===== src/rtl/afifo_pkg.sv =====
// Shared definitions for the dual-clock FIFO pointer controllers.
// Both the write-side and the read-side controllers take their pointer
// width, depth and Gray/binary helpers from here so the two domains agree.
package afifo_pkg;

  // The pointer carries one extra wrap bit above the RAM address.
  function automatic int ptr_w_of(input int addr_w);
    return addr_w + 1;
  endfunction

  // Number of RAM words addressed by addr_w bits.
  function automatic int depth_of(input int addr_w);
    return 1 << addr_w;
  endfunction

  // Binary to reflected Gray. Zero-extended operands convert correctly,
  // so callers may pass any width up to 32 bits and keep the low bits.
  function automatic logic [31:0] bin_to_gray(input logic [31:0] b);
    return b ^ (b >> 1);
  endfunction

  // Gray to binary: each binary bit is the XOR of all Gray bits at or
  // above it. Zero-extension leaves the low bits unchanged.
  function automatic logic [31:0] gray_to_bin(input logic [31:0] g);
    logic [31:0] b;
    b[31] = g[31];
    for (int i = 30; i >= 0; i--) begin
      b[i] = b[i+1] ^ g[i];
    end
    return b;
  endfunction

endpackage


===== src/rtl/wr_ptr_ctrl_if.sv =====
// Write-side FIFO bundle: client request, RAM write port, synchronised read
// pointer and status flags. The master is the client/system side, the slave
// is the write pointer controller.
interface wr_ptr_ctrl_if
  import afifo_pkg::*;
#(
  parameter int ADDR_W = 4
);
  localparam int PTR_W = ptr_w_of(ADDR_W);

  logic              wr_en;
  logic [PTR_W-1:0]  g_rd_ptr_sync;
  logic [PTR_W-1:0]  af_level;
  logic              ovf_clr;
  logic              wr_fire;
  logic [ADDR_W-1:0] wr_addr;
  logic [PTR_W-1:0]  g_wr_ptr;
  logic              full;
  logic              almost_full;
  logic [PTR_W-1:0]  wr_count;
  logic              overflow;

  modport master (
    output wr_en, g_rd_ptr_sync, af_level, ovf_clr,
    input  wr_fire, wr_addr, g_wr_ptr, full, almost_full, wr_count, overflow
  );

  modport slave (
    input  wr_en, g_rd_ptr_sync, af_level, ovf_clr,
    output wr_fire, wr_addr, g_wr_ptr, full, almost_full, wr_count, overflow
  );

endinterface


===== src/rtl/wr_ptr_ctrl_gray2bin.sv =====
// Purely combinational Gray-to-binary decoder of configurable width.
module gray2bin #(
  parameter int W = 5
) (
  input  logic [W-1:0] g,
  output logic [W-1:0] b
);

  // Binary bit i is the parity of Gray bits W-1 down to i.
  for (genvar i = 0; i < W; i++) begin : g_bit
    assign b[i] = ^g[W-1:i];
  end

endmodule


===== src/rtl/wr_ptr_ctrl.sv =====
// Write-side pointer controller for the dual-clock FIFO. Tracks the binary
// and Gray write pointers, the write-side occupancy, full / almost-full and
// a sticky overflow flag, and drives the RAM write strobe and address.
// Full and occupancy are computed against the synchronised (lagging) read
// pointer, so they can only be pessimistic, never optimistic.
module wr_ptr_ctrl
  import afifo_pkg::*;
#(
  parameter int ADDR_W = 4
) (
  input  logic         wr_clk,
  input  logic         rst_n,
  wr_ptr_ctrl_if.slave bus
);

  localparam int PTR_W = ptr_w_of(ADDR_W);

  // Registered state
  logic [PTR_W-1:0] b_wr_ptr;
  logic [PTR_W-1:0] g_wr_ptr_r;
  logic [PTR_W-1:0] wr_count_r;
  logic             full_r;
  logic             almost_full_r;
  logic             overflow_r;

  // Next-state terms
  logic             wr_fire;
  logic [PTR_W-1:0] b_next;
  logic [PTR_W-1:0] g_next;
  logic [PTR_W-1:0] rd_bin;
  logic [PTR_W-1:0] cnt_next;
  logic [PTR_W-1:0] g_rd_full;
  logic             full_next;
  logic             af_next;
  logic             ovf_next;

  gray2bin #(
    .W (PTR_W)
  ) u_rd_g2b (
    .g (bus.g_rd_ptr_sync),
    .b (rd_bin)
  );

  // A request is only honoured out of reset and with room left; a refused
  // write leaves the pointers alone and never reaches the RAM.
  assign wr_fire = bus.wr_en & ~full_r & rst_n;

  // Pointer advance and occupancy; modulo arithmetic covers the wrap.
  always_comb begin
    b_next   = b_wr_ptr + PTR_W'(wr_fire);
    g_next   = b_next ^ (b_next >> 1);
    cnt_next = b_next - rd_bin;
  end

  // Full when the next Gray write pointer equals the read pointer with its
  // two top bits inverted (same address, opposite lap).
  always_comb begin
    g_rd_full = {~bus.g_rd_ptr_sync[PTR_W-1:PTR_W-2], bus.g_rd_ptr_sync[PTR_W-3:0]};
    full_next = (g_next == g_rd_full);
  end

  // Unsigned threshold compare: level 0 always asserts, levels above the
  // depth can never be reached by the count.
  always_comb begin
    af_next = (cnt_next >= bus.af_level);
  end

  // Sticky overflow: a refused request sets it, clear only acts when no
  // set is present in the same cycle.
  always_comb begin
    ovf_next = overflow_r;
    if (bus.wr_en && full_r) begin
      ovf_next = 1'b1;
    end else if (bus.ovf_clr) begin
      ovf_next = 1'b0;
    end
  end

  // All write-domain state, cleared together by the synchronous reset.
  always_ff @(posedge wr_clk) begin
    if (!rst_n) begin
      b_wr_ptr      <= '0;
      g_wr_ptr_r    <= '0;
      wr_count_r    <= '0;
      full_r        <= 1'b0;
      almost_full_r <= 1'b0;
      overflow_r    <= 1'b0;
    end else begin
      b_wr_ptr      <= b_next;
      g_wr_ptr_r    <= g_next;
      wr_count_r    <= cnt_next;
      full_r        <= full_next;
      almost_full_r <= af_next;
      overflow_r    <= ovf_next;
    end
  end

  // The Gray pointer leaves straight from its flop so the crossing sees a
  // single-bit, glitch-free change per accepted write.
  assign bus.wr_fire     = wr_fire;
  assign bus.wr_addr     = b_wr_ptr[ADDR_W-1:0];
  assign bus.g_wr_ptr    = g_wr_ptr_r;
  assign bus.full        = full_r;
  assign bus.almost_full = almost_full_r;
  assign bus.wr_count    = wr_count_r;
  assign bus.overflow    = overflow_r;

endmodule


===== src/flat_wrapper.sv =====
// flat-port wrapper written by rule: the top's interface ports become plain ports
module wr_ptr_ctrl_flat import afifo_pkg::*;
#(
  parameter int ADDR_W = 4
)
  (wr_clk, rst_n, bus_wr_en, bus_g_rd_ptr_sync, bus_af_level, bus_ovf_clr, bus_wr_fire, bus_wr_addr, bus_g_wr_ptr, bus_full, bus_almost_full, bus_wr_count, bus_overflow);
  wr_ptr_ctrl_if #(.ADDR_W(ADDR_W)) bus_i ();
  input  logic wr_clk;
  input  logic rst_n;
  input wire logic [$bits(bus_i.wr_en)-1:0] bus_wr_en;
  input wire logic [$bits(bus_i.g_rd_ptr_sync)-1:0] bus_g_rd_ptr_sync;
  input wire logic [$bits(bus_i.af_level)-1:0] bus_af_level;
  input wire logic [$bits(bus_i.ovf_clr)-1:0] bus_ovf_clr;
  output wire logic [$bits(bus_i.wr_fire)-1:0] bus_wr_fire;
  output wire logic [$bits(bus_i.wr_addr)-1:0] bus_wr_addr;
  output wire logic [$bits(bus_i.g_wr_ptr)-1:0] bus_g_wr_ptr;
  output wire logic [$bits(bus_i.full)-1:0] bus_full;
  output wire logic [$bits(bus_i.almost_full)-1:0] bus_almost_full;
  output wire logic [$bits(bus_i.wr_count)-1:0] bus_wr_count;
  output wire logic [$bits(bus_i.overflow)-1:0] bus_overflow;
  assign bus_i.wr_en = bus_wr_en;
  assign bus_i.g_rd_ptr_sync = bus_g_rd_ptr_sync;
  assign bus_i.af_level = bus_af_level;
  assign bus_i.ovf_clr = bus_ovf_clr;
  assign bus_wr_fire = bus_i.wr_fire;
  assign bus_wr_addr = bus_i.wr_addr;
  assign bus_g_wr_ptr = bus_i.g_wr_ptr;
  assign bus_full = bus_i.full;
  assign bus_almost_full = bus_i.almost_full;
  assign bus_wr_count = bus_i.wr_count;
  assign bus_overflow = bus_i.overflow;
  wr_ptr_ctrl #(.ADDR_W(ADDR_W)) u_core (.wr_clk(wr_clk), .rst_n(rst_n), .bus(bus_i));
endmodule

===== config.mk =====
export PLATFORM = asap7
export DESIGN_NAME = wr_ptr_ctrl_flat
export DESIGN_NICKNAME = d
export VERILOG_FILES = /design/src/rtl/afifo_pkg.sv /design/src/rtl/wr_ptr_ctrl_if.sv /design/src/rtl/wr_ptr_ctrl_gray2bin.sv /design/src/rtl/wr_ptr_ctrl.sv /design/src/flat_wrapper.sv
export SDC_FILE = /design/constraint.sdc
export NUM_CORES = 1
export LEC_CHECK = 0
export BUFFER_PORTS_ARGS = -buffer_cell BUFx2_ASAP7_75t_R
export CAP_MARGIN = 5
export CORE_MARGIN = 1
export CORE_UTILIZATION = 56
export CORNER = BC
export CTS_CLUSTER_DIAMETER = 8
export DETAILED_ROUTE_END_ITERATION = 8
export HOLD_SLACK_MARGIN = 8.0
export PLACE_DENSITY = 0.85
export SLEW_MARGIN = 20
export SYNTH_ARGS = -nofsm -noshare
export SYNTH_HDL_FRONTEND = slang
export SYNTH_SLANG_ARGS = --single-unit
export TNS_END_PERCENT = 30

===== constraint.sdc =====
# times in ps, capacitances in fF
create_clock -name wr_clk -period 900 [get_ports wr_clk]
set_input_delay 90 -clock wr_clk [delete_from_list [all_inputs] [get_ports wr_clk]]
set_output_delay 90 -clock wr_clk [all_outputs]
set_load 0.5 [all_outputs]

# Yosys cells after proc, flatten, opt, wreduce, memory -nomap -nowiden
# Cells that the tools add are included.
[word_totals]
elab_cells = 23
inputBits = 14
regBits = 18
out_inout_bits = 18
[op_classes]
n_bitwise = 5
magnitude_cmp = 1
add_sub_neg = 2
n_eq_ne = 1
reduce_logical = 6
mux = 2
[ops]
columns = ["operator", "count"]
rows = [
  ["$add A5 B1 Y5", 1],
  ["$eq A5 B5 Y1", 1],
  ["$ge A5 B5 Y1", 1],
  ["$reduce_xor A5 Y1", 1],
  ["$sub A5 B5 Y5", 1],
  ["$xor A5 B4 Y5", 1],
  ["$reduce_xor A4 Y1", 1],
  ["$reduce_xor A3 Y1", 1],
  ["$and A1 B1 Y1", 2],
  ["$mux W1", 2],
  ["$not A2 Y2", 1],
  ["$reduce_bool A2 Y1", 1],
  ["$reduce_xor A2 Y1", 1],
  ["$logic_and A1 B1 Y1", 1],
  ["$not A1 Y1", 1],
]

# Logic depth before layout (Yosys ltp)
# Gate-level depths: netlist of the first run.
[depth]
ltp_word = 6
mapped_depth = 12
ltp_nobuf = 11

# By module
# From an unflattened synthesis of the first run, not the netlist that was laid out.
[hier_totals]
hier_cells = 148
area_unflattened_um2 = 18.196
[modules_own_cells]
columns = ["mod", "cells_each", "instances", "seq_area_each_um2", "area_per_inst_um2"]
rows = [
  ["wr_ptr_ctrl", 141, 1, 4.957, 17.219],
  ["gray2bin", 7, 1, 0.000, 0.977],
]

# Worst setup path after synthesis of the first run
# Ideal clock, no wire load.
[synth_timing]
path_kind = "input -> register"
start = "in bus_g_rd_ptr_sync[4]"
end = "reg u_core.almost_full_r (netlist: u_core.bus.almost_full)"
required_ps = 885.0
t_arrival_ps = 341.7
n_path_buf = 0
cell_stages = 11
setup_ps = 15.0
setup_slack_ps = 543.3
cell_sequence = "XOR2x2 > XNOR2x2 > XNOR2x1 > NOR2x1 > FAx1 > FAx1 > XNOR2x2 > XNOR2x2 > AO222x2 > AND4x1 > AO21x2"
[synth_between]
elab_chain_cells = 3
word_cells_on_any_way = 6
classes_between = "1 x add/sub; 1 x order compare; 4 x reduce/logical"
[synth_rtl]
columns = ["element", "line_no", "source"]
rows = [
  ["from (decl)", "flat_wrapper.sv:11", "input wire logic [$bits(bus_i.g_rd_ptr_sync)-1:0] bus_g_rd_ptr_sync;"],
  ["$reduce_xor A5 Y1 (tied with other cells)", "wr_ptr_ctrl_gray2bin.sv:11", "assign b[i] = ^g[W-1:i];"],
  ["$sub A5 B5 Y5 *", "wr_ptr_ctrl.sv:52", "cnt_next = b_next - rd_bin;"],
  ["$ge A5 B5 Y1 *", "wr_ptr_ctrl.sv:65", "af_next = (cnt_next >= bus.af_level);"],
  ["to (signal assigned)", "wr_ptr_ctrl.sv:93", "almost_full_r <= af_next;"],
  ["to (decl)", "wr_ptr_ctrl.sv:23", "logic almost_full_r;"],
]
# Every way passes the cells marked *; elsewhere a longest branch is shown, timed or not.
# A chain may end at the register's enable or synchronous reset.

# Final worst setup path of the first run
# Same ends and word-level chain as after synthesis.

==> impl_metrics.json, run 1 <==
{
  "status": "complete, no violations",
  "dr_wl_m3_um": 108,
  "synth-compound-area-share_pct": 8.41,
  "synth.yosys.warnings": 1,
  "synth_comb_area_leader": "XOR/XNOR gates",
  "routabilityCongestion": 0.464,
  "arrival_ps": 370,
  "rows": 18,
  "firstDrtPassIters": 2,
  "io_pins": 32,
  "finalHoldViolCount": 0,
  "fmax_mhz": 2900,
  "area_delta_synth_final_pct": 22.4,
  "fin_tns_setup_ps": 0,
  "combPwrFrac_pct": 38.3,
  "setup_viol": 0,
  "avgRoutedWirePerCell_um": 1.27,
  "crit_top_cell": "FAx1",
  "grt-ovfl-total": 0,
  "cts_tree": "done",
  "drtAntennaViolNets": 0,
  "post-place-ws_ps": 517,
  "start_kind": "primary input",
  "power.density_mw_per_mm2": 4280,
  "synth.distinct_cells": 30,
  "wl_m4_um": 23,
  "cts.hold.buffers_added": 0,
  "top_layer": "M5",
  "postCtsSetupBuffers": 0,
  "antennaDiodeCount": 0,
  "synth-simple-area-share_pct": 21.5,
  "die_area_um2": 51.7,
  "crit_fanout": 6,
  "initial_core_util_pct": 60.5,
  "endpoint_kind": "register",
  "viasPerCell": 5.39,
  "synth_nets": 131,
  "critPathKind": "in2reg",
  "ctsResizeCount": 0,
  "fin_area_um2": 18.5,
  "totalPowerFinal_uw": 79.0,
  "ys_ff_latch": 17,
  "drive_gt1_share_pct": 54.7,
  "leakagePower_nw": 12.3,
  "cp_num_buf_inv": 2,
  "clkSlewWorstSetupHoldPaths_ps": 21,
  "grt_pass1_wl_um": 383,
  "synth_cells": 115,
  "syn-cell-area_um2": 15.1,
  "utilization_pct": 74.0,
  "cp.required_ps": 925,
  "cts_max_level": 1,
  "cts_sinks": 17,
  "die_h_um": 7.19,
  "relSlewSlack_pct": 78.8,
  "worst_slack_ps": 555,
  "grt_setup_unrepaired": "false",
  "max_slew.worst_pin.slew_ps": 67.8,
  "slowest_delay_ps": 58,
  "clk-insertion-delay-late_ps": 33,
  "synth-xor-area-share_pct": 23.7,
  "yosysSeqAreaShare_pct": 32.9,
  "nNetsFinal": 165,
  "crit_family": "adder cells",
  "p_sw_uw": 23.1,
  "vias": 992,
  "cell_internal_pwr_uw": 55.9,
  "cts-root-buf": "BUFx2",
  "pwr-share-seq_pct": 42.9,
  "grt_start_max_net_pins": 19,
  "peakVddDrop_uv": 1890,
  "nFillCells": 132,
  "p_clk_share_pct": 18.8,
  "drtIter0Drc": 7,
  "grt_util_all_layers_pct": 5.97,
  "synthAdderAreaFrac_pct": 3.58,
  "first_global_vias": 989,
  "dp_hpwl_um": 201,
  "die_x_um": 7.19,
  "cts-buffers-inserted": 3,
  "period_share_pct": 38.3,
  "finClkSkew_ps": 2.54,
  "core_area_um2": 24.9,
  "cp_slowest_cell": "FAx1",
  "drc": 0,
  "min_period_ps": 345,
  "slew_viol_final": 0,
  "min-delay-path-class": "reg2reg",
  "m2Wirelength_um": 84,
  "cap_violations": 0,
  "avgSynthCellArea_um2": 0.131,
  "placed_cell_area_um2": 18.2,
  "switching_share_pct": 29.2,
  "portBuffers": 31,
  "ctsLongestPathBuffers": 2,
  "finalWirelength_um": 234,
  "path_cells": "BUFx2, XOR2x2, XNOR2x2, XNOR2x1, NOR2x1, FAx1, FAx1, INVx1, AO222x2, AND4x1, AO21x2"
}
[synth_stat cells]
| cell type | number | share of area, % |
|---|---|---|
| AO22x1 | 1 | 0.87 |
| AND4x1 | 1 | 0.68 |
| BUFx2 | 1 | 0.48 |
| NAND2x1 | 3 | 1.7 |
| OR5x1 | 1 | 0.77 |
| AO21x1 | 1 | 0.58 |
| NAND3x2 | 1 | 1.9 |
| AO21x2 | 1 | 0.68 |
| AOI211x1 | 1 | 1.2 |
| AO221x1 | 1 | 0.97 |
| AND2x2 | 17 | 9.9 |
| AO211x2 | 1 | 1.5 |
| FAx1 | 2 | 2.7 |
| XOR2x2 | 3 | 3.2 |
| OA21x2 | 1 | 0.68 |
| OR3x1 | 2 | 1.2 |
| MAJx2 | 1 | 0.87 |
| BUFx6f | 1 | 0.97 |
| DFFHQNx1 | 17 | 33 |
| AND3x1 | 1 | 0.58 |
| OR4x2 | 1 | 0.77 |
| NAND3x1 | 1 | 1.1 |
| OA211x2 | 1 | 0.77 |
| AO222x2 | 1 | 1.2 |
| OR2x2 | 1 | 0.58 |
| XNOR2x1 | 3 | 3.5 |
| XNOR2x2 | 16 | 17 |
| INVx1 | 28 | 8.1 |
| NOR2x1 | 4 | 2.3 |
| INVx2 | 1 | 0.39 |
[registers in the layout, indices dropped and copies added (netlist names)]
signal and flops:
u_core.bus.g_wr_ptr 5, u_core.bus.wr_count 5, u_core.b_wr_ptr 4, u_core.bus.almost_full 1, u_core.bus.full 1, u_core.bus.overflow 1
[worst paths after layout]
path,from,endpoint,slack (ps),depth (start not counted)
worst max register to register,u_core.bus.full,u_core.bus.almost_full,605,10
worst min-delay path,u_core.bus.overflow,u_core.bus.overflow,56,3
worst min register to register,u_core.bus.overflow,u_core.bus.overflow,56,3
worst max-delay path,bus_g_rd_ptr_sync[4],u_core.bus.almost_full,555,11
[layer usage]
metal | global-route usage (%) | vias to the layer above
M5 | 4.10 | 0
M2 | 11.1 | 520
M4 | 2.05 | 21
M7 | 0 | -
M1 | - | 402
M3 | 12.1 | 49
M6 | 0 | 0
[cell usage in the layout, fill, tap and decap left out, types with 2 or more instances in the layout]
cell type,netlist,final
INVx1,28,28
XOR2x2,3,3
AND2x2,17,17
XNOR2x1,3,3
BUFx2,1,35
OR3x1,2,2
FAx1,2,2
XNOR2x2,16,16
NAND2x1,3,3
NOR2x1,4,4
DFFHQNx1,17,17
[worst min-delay path, cell delays in order, from the launching register on]
cell and delay [ps]:
DFFHQNx1 37, INVx1 7, AO22x1 14, AND2x2 13
[cells by family after synthesis]
group / count (synthesis)
buffers and inverters: 31
XOR/XNOR: 22
flip-flops: 17
AND/OR/NAND/NOR: 33
adder cells (fa/ha/maj): 3
AO/OA/AOI/OAI: 9
[per-stage QoR]
stage                     std cells  hold slack [ps]
after floorplan                 115             54.2
after global placement          180             55.4
after detailed placement        180             56.6
after CTS                       184             57.2
after global routing            184             60.1
final                           184             56.4
[layout make-up]
cell class	instances	area, um2	area share, %
multi-input cells	67	8.62	46.7
clock buffers	4	0.292	1.58
flip-flops and latches	17	4.96	26.9
well taps	36	1.05	5.69
inverters	29	1.28	6.95
repair buffers	31	2.26	12.2
[power groups by stage]
| stage | registers, mW | logic (mW) | clock network, mW |
|---|---|---|---|
| 3_5_place_dp | 0.0350 | 0.0303 | 0 |
| 2_1_floorplan | 0.0349 | 0.0242 | 0 |
| 5_1_grt | 0.0340 | 0.0316 | 0.0161 |
| 4_1_cts | 0.0339 | 0.0304 | 0.0151 |
| 3_3_place_gp | 0.0350 | 0.0299 | 0 |
| 6_report | 0.0339 | 0.0303 | 0.0148 |
No activity file was read; power rests on OpenSTA's default activity.
==> run 2: changes to the inputs <==
Settings changed: CORE_UTILIZATION 56 to 52, PLACE_DENSITY 0.85 to 0.8.
Clock period 900 ps to 350 ps, I/O delays scaled along.
==> run 2 against run 1 <==
Compared with the run above: sequential share of layout area decreased by 0.21 points; combinational power increased to 2.6 times the previous value; die area increased by 5.5%; clock skew decreased by 0.49 ps; critical path type is now reg2reg; largest cell class unchanged.
==> impl_metrics.json, run 2 (synthesis gave the netlist of run 1 again) <==
{
  "status": "complete, no violations",
  "drtAntennaViolNets": 0,
  "finalHoldViolCount": 0,
  "totalPowerFinal_uw": 203,
  "ctsResizeCount": 0,
  "nFillCells": 153,
  "drive_gt1_share_pct": 55.0,
  "cts_tree": "done",
  "setup_viol": 0,
  "peakVddDrop_uv": 4240,
  "r2r_cells": 10,
  "die_h_um": 7.38,
  "min_period_ps": 289,
  "cp.required_ps": 377,
  "core_area_um2": 27.4,
  "cts-root-buf": "BUFx2",
  "cts-buffers-inserted": 3,
  "slowest_delay_ps": 56,
  "first_global_vias": 1009,
  "clk-insertion-delay-late_ps": 32,
  "clkSlewWorstSetupHoldPaths_ps": 21,
  "rows": 19,
  "portBuffers": 31,
  "ctsLongestPathBuffers": 2,
  "initial_core_util_pct": 55.0,
  "final_common_cell": "BUFx2",
  "die_area_um2": 54.5,
  "cts.hold.buffers_added": 0,
  "fin_tns_setup_ps": 0,
  "reg2reg_from": "u_core.bus.full",
  "endpoint_kind": "register",
  "path_cells": "NAND3x2, INVx1, XNOR2x2, NOR2x1, FAx1, FAx1, INVx1, AO222x2, AND4x1, AO21x2",
  "hp-start": "bus_af_level[4]",
  "final_cells": 187,
  "cp_slowest_cell": "FAx1",
  "grt-ovfl-total": 0,
  "drc": 0,
  "postCtsSetupBuffers": 0,
  "final_cell_mix": "BUFx2, INVx1, AND2x2, DFFHQNx1, XNOR2x2",
  "die_x_um": 7.38,
  "period_share_pct": 82.6,
  "leakagePower_nw": 12.4,
  "cap_violations": 0,
  "slew_viol_final": 0,
  "fmax_mhz": 3460,
  "viasPerCell": 5.11,
  "arrival_ps": 316,
  "io_pins": 32,
  "cts_max_level": 1,
  "max_slew.worst_pin.slew_ps": 65.8,
  "grt_start_max_net_pins": 18,
  "firstDrtPassIters": 2,
  "power.density_mw_per_mm2": 10900,
  "post-place-ws_ps": 24.1,
  "place_inst": 183,
  "dp_hpwl_um": 202,
  "antennaDiodeCount": 0,
  "hold_path_end": "u_core.bus.almost_full",
  "start_kind": "register",
  "holdPathStages": 3,
  "finalWirelength_um": 237,
  "worst_slack_ps": 60.9,
  "whs_ps": 22.7,
  "grt_setup_unrepaired": "false",
  "relSlewSlack_pct": 79.5,
  "vias": 956,
  "reg2reg_to": "u_core.bus.almost_full",
  "grt_pass1_wl_um": 412,
  "nNetsFinal": 166,
  "avgRoutedWirePerCell_um": 1.27,
  "r2r_slack_ps": 61,
  "min-delay-path-class": "in2reg",
  "critPathKind": "reg2reg",
  "drtIter0Drc": 43,
  "routabilityCongestion": 0.472,
  "grt_util_all_layers_pct": 6.27,
  "crit_fanout": 5,
  "area_delta_synth_final_pct": 23.4,
  "cts_sinks": 17,
  "finClkSkew_ps": 2.05
}
run 2: area by class of cell:
cell class / count / area, um2 / share of cell area, %
Clock buffer: 4 / 0.292 / 1.57
Multi-Input combinational cell: 67 / 8.62 / 46.3
Sequential cell: 17 / 4.96 / 26.6
Inverter: 29 / 1.28 / 6.90
Timing Repair Buffer: 32 / 2.35 / 12.6
Tap cell: 38 / 1.11 / 5.96
run 2: report_power, final:
part | switching (mW) | internal [mW] | total, mW
logic | 0.0337 | 0.0444 | 0.0781
clock network | 0.0225 | 0.0153 | 0.0378
registers | 0.00278 | 0.0843 | 0.0870
total | 0.0590 | 0.144 | 0.203
run 2: worst max path at each step:
stage                    startpoint  depth (start not counted)                      to
3_5_place_dp   bus_g_rd_ptr_sync[4]                         12  u_core.bus.almost_full
6_report            u_core.bus.full                         10  u_core.bus.almost_full
5_1_grt             u_core.bus.full                         10  u_core.bus.almost_full
2_1_floorplan  bus_g_rd_ptr_sync[4]                         11  u_core.bus.almost_full
3_3_place_gp   bus_g_rd_ptr_sync[4]                         12  u_core.bus.almost_full
4_1_cts             u_core.bus.full                         10  u_core.bus.almost_full
run 2: through the flow:
stage / utilization, % / instance area [um2]
2_1_floorplan: - / 15.1
3_3_place_gp: 66.8 / 18.3
3_5_place_dp: 66.8 / 18.3
4_1_cts: 67.8 / 18.6
5_1_grt: 67.8 / 18.6
6_report: 67.8 / 18.6
run 2: routing by layer:
layer	routed length, um	share of wire, %	global-route usage (%)	vias to the layer above
M1	-	-	-	402
M6	0	0	0	0
M2	76	32	11.2	480
M4	25	11	2.08	20
M3	116	49	13.3	54
M7	0	0	0	-
M5	19	8.0	4.16	0
run 2: worst max-delay path, delay by kind of cell (launching register included):
kind | cells | cell delay [ps]
flops | 1 | 48
fa+ha+maj | 2 | 92
simple gates | 3 | 52
compound gates | 2 | 36
xor+xnor | 1 | 26
buf+inv | 2 | 27
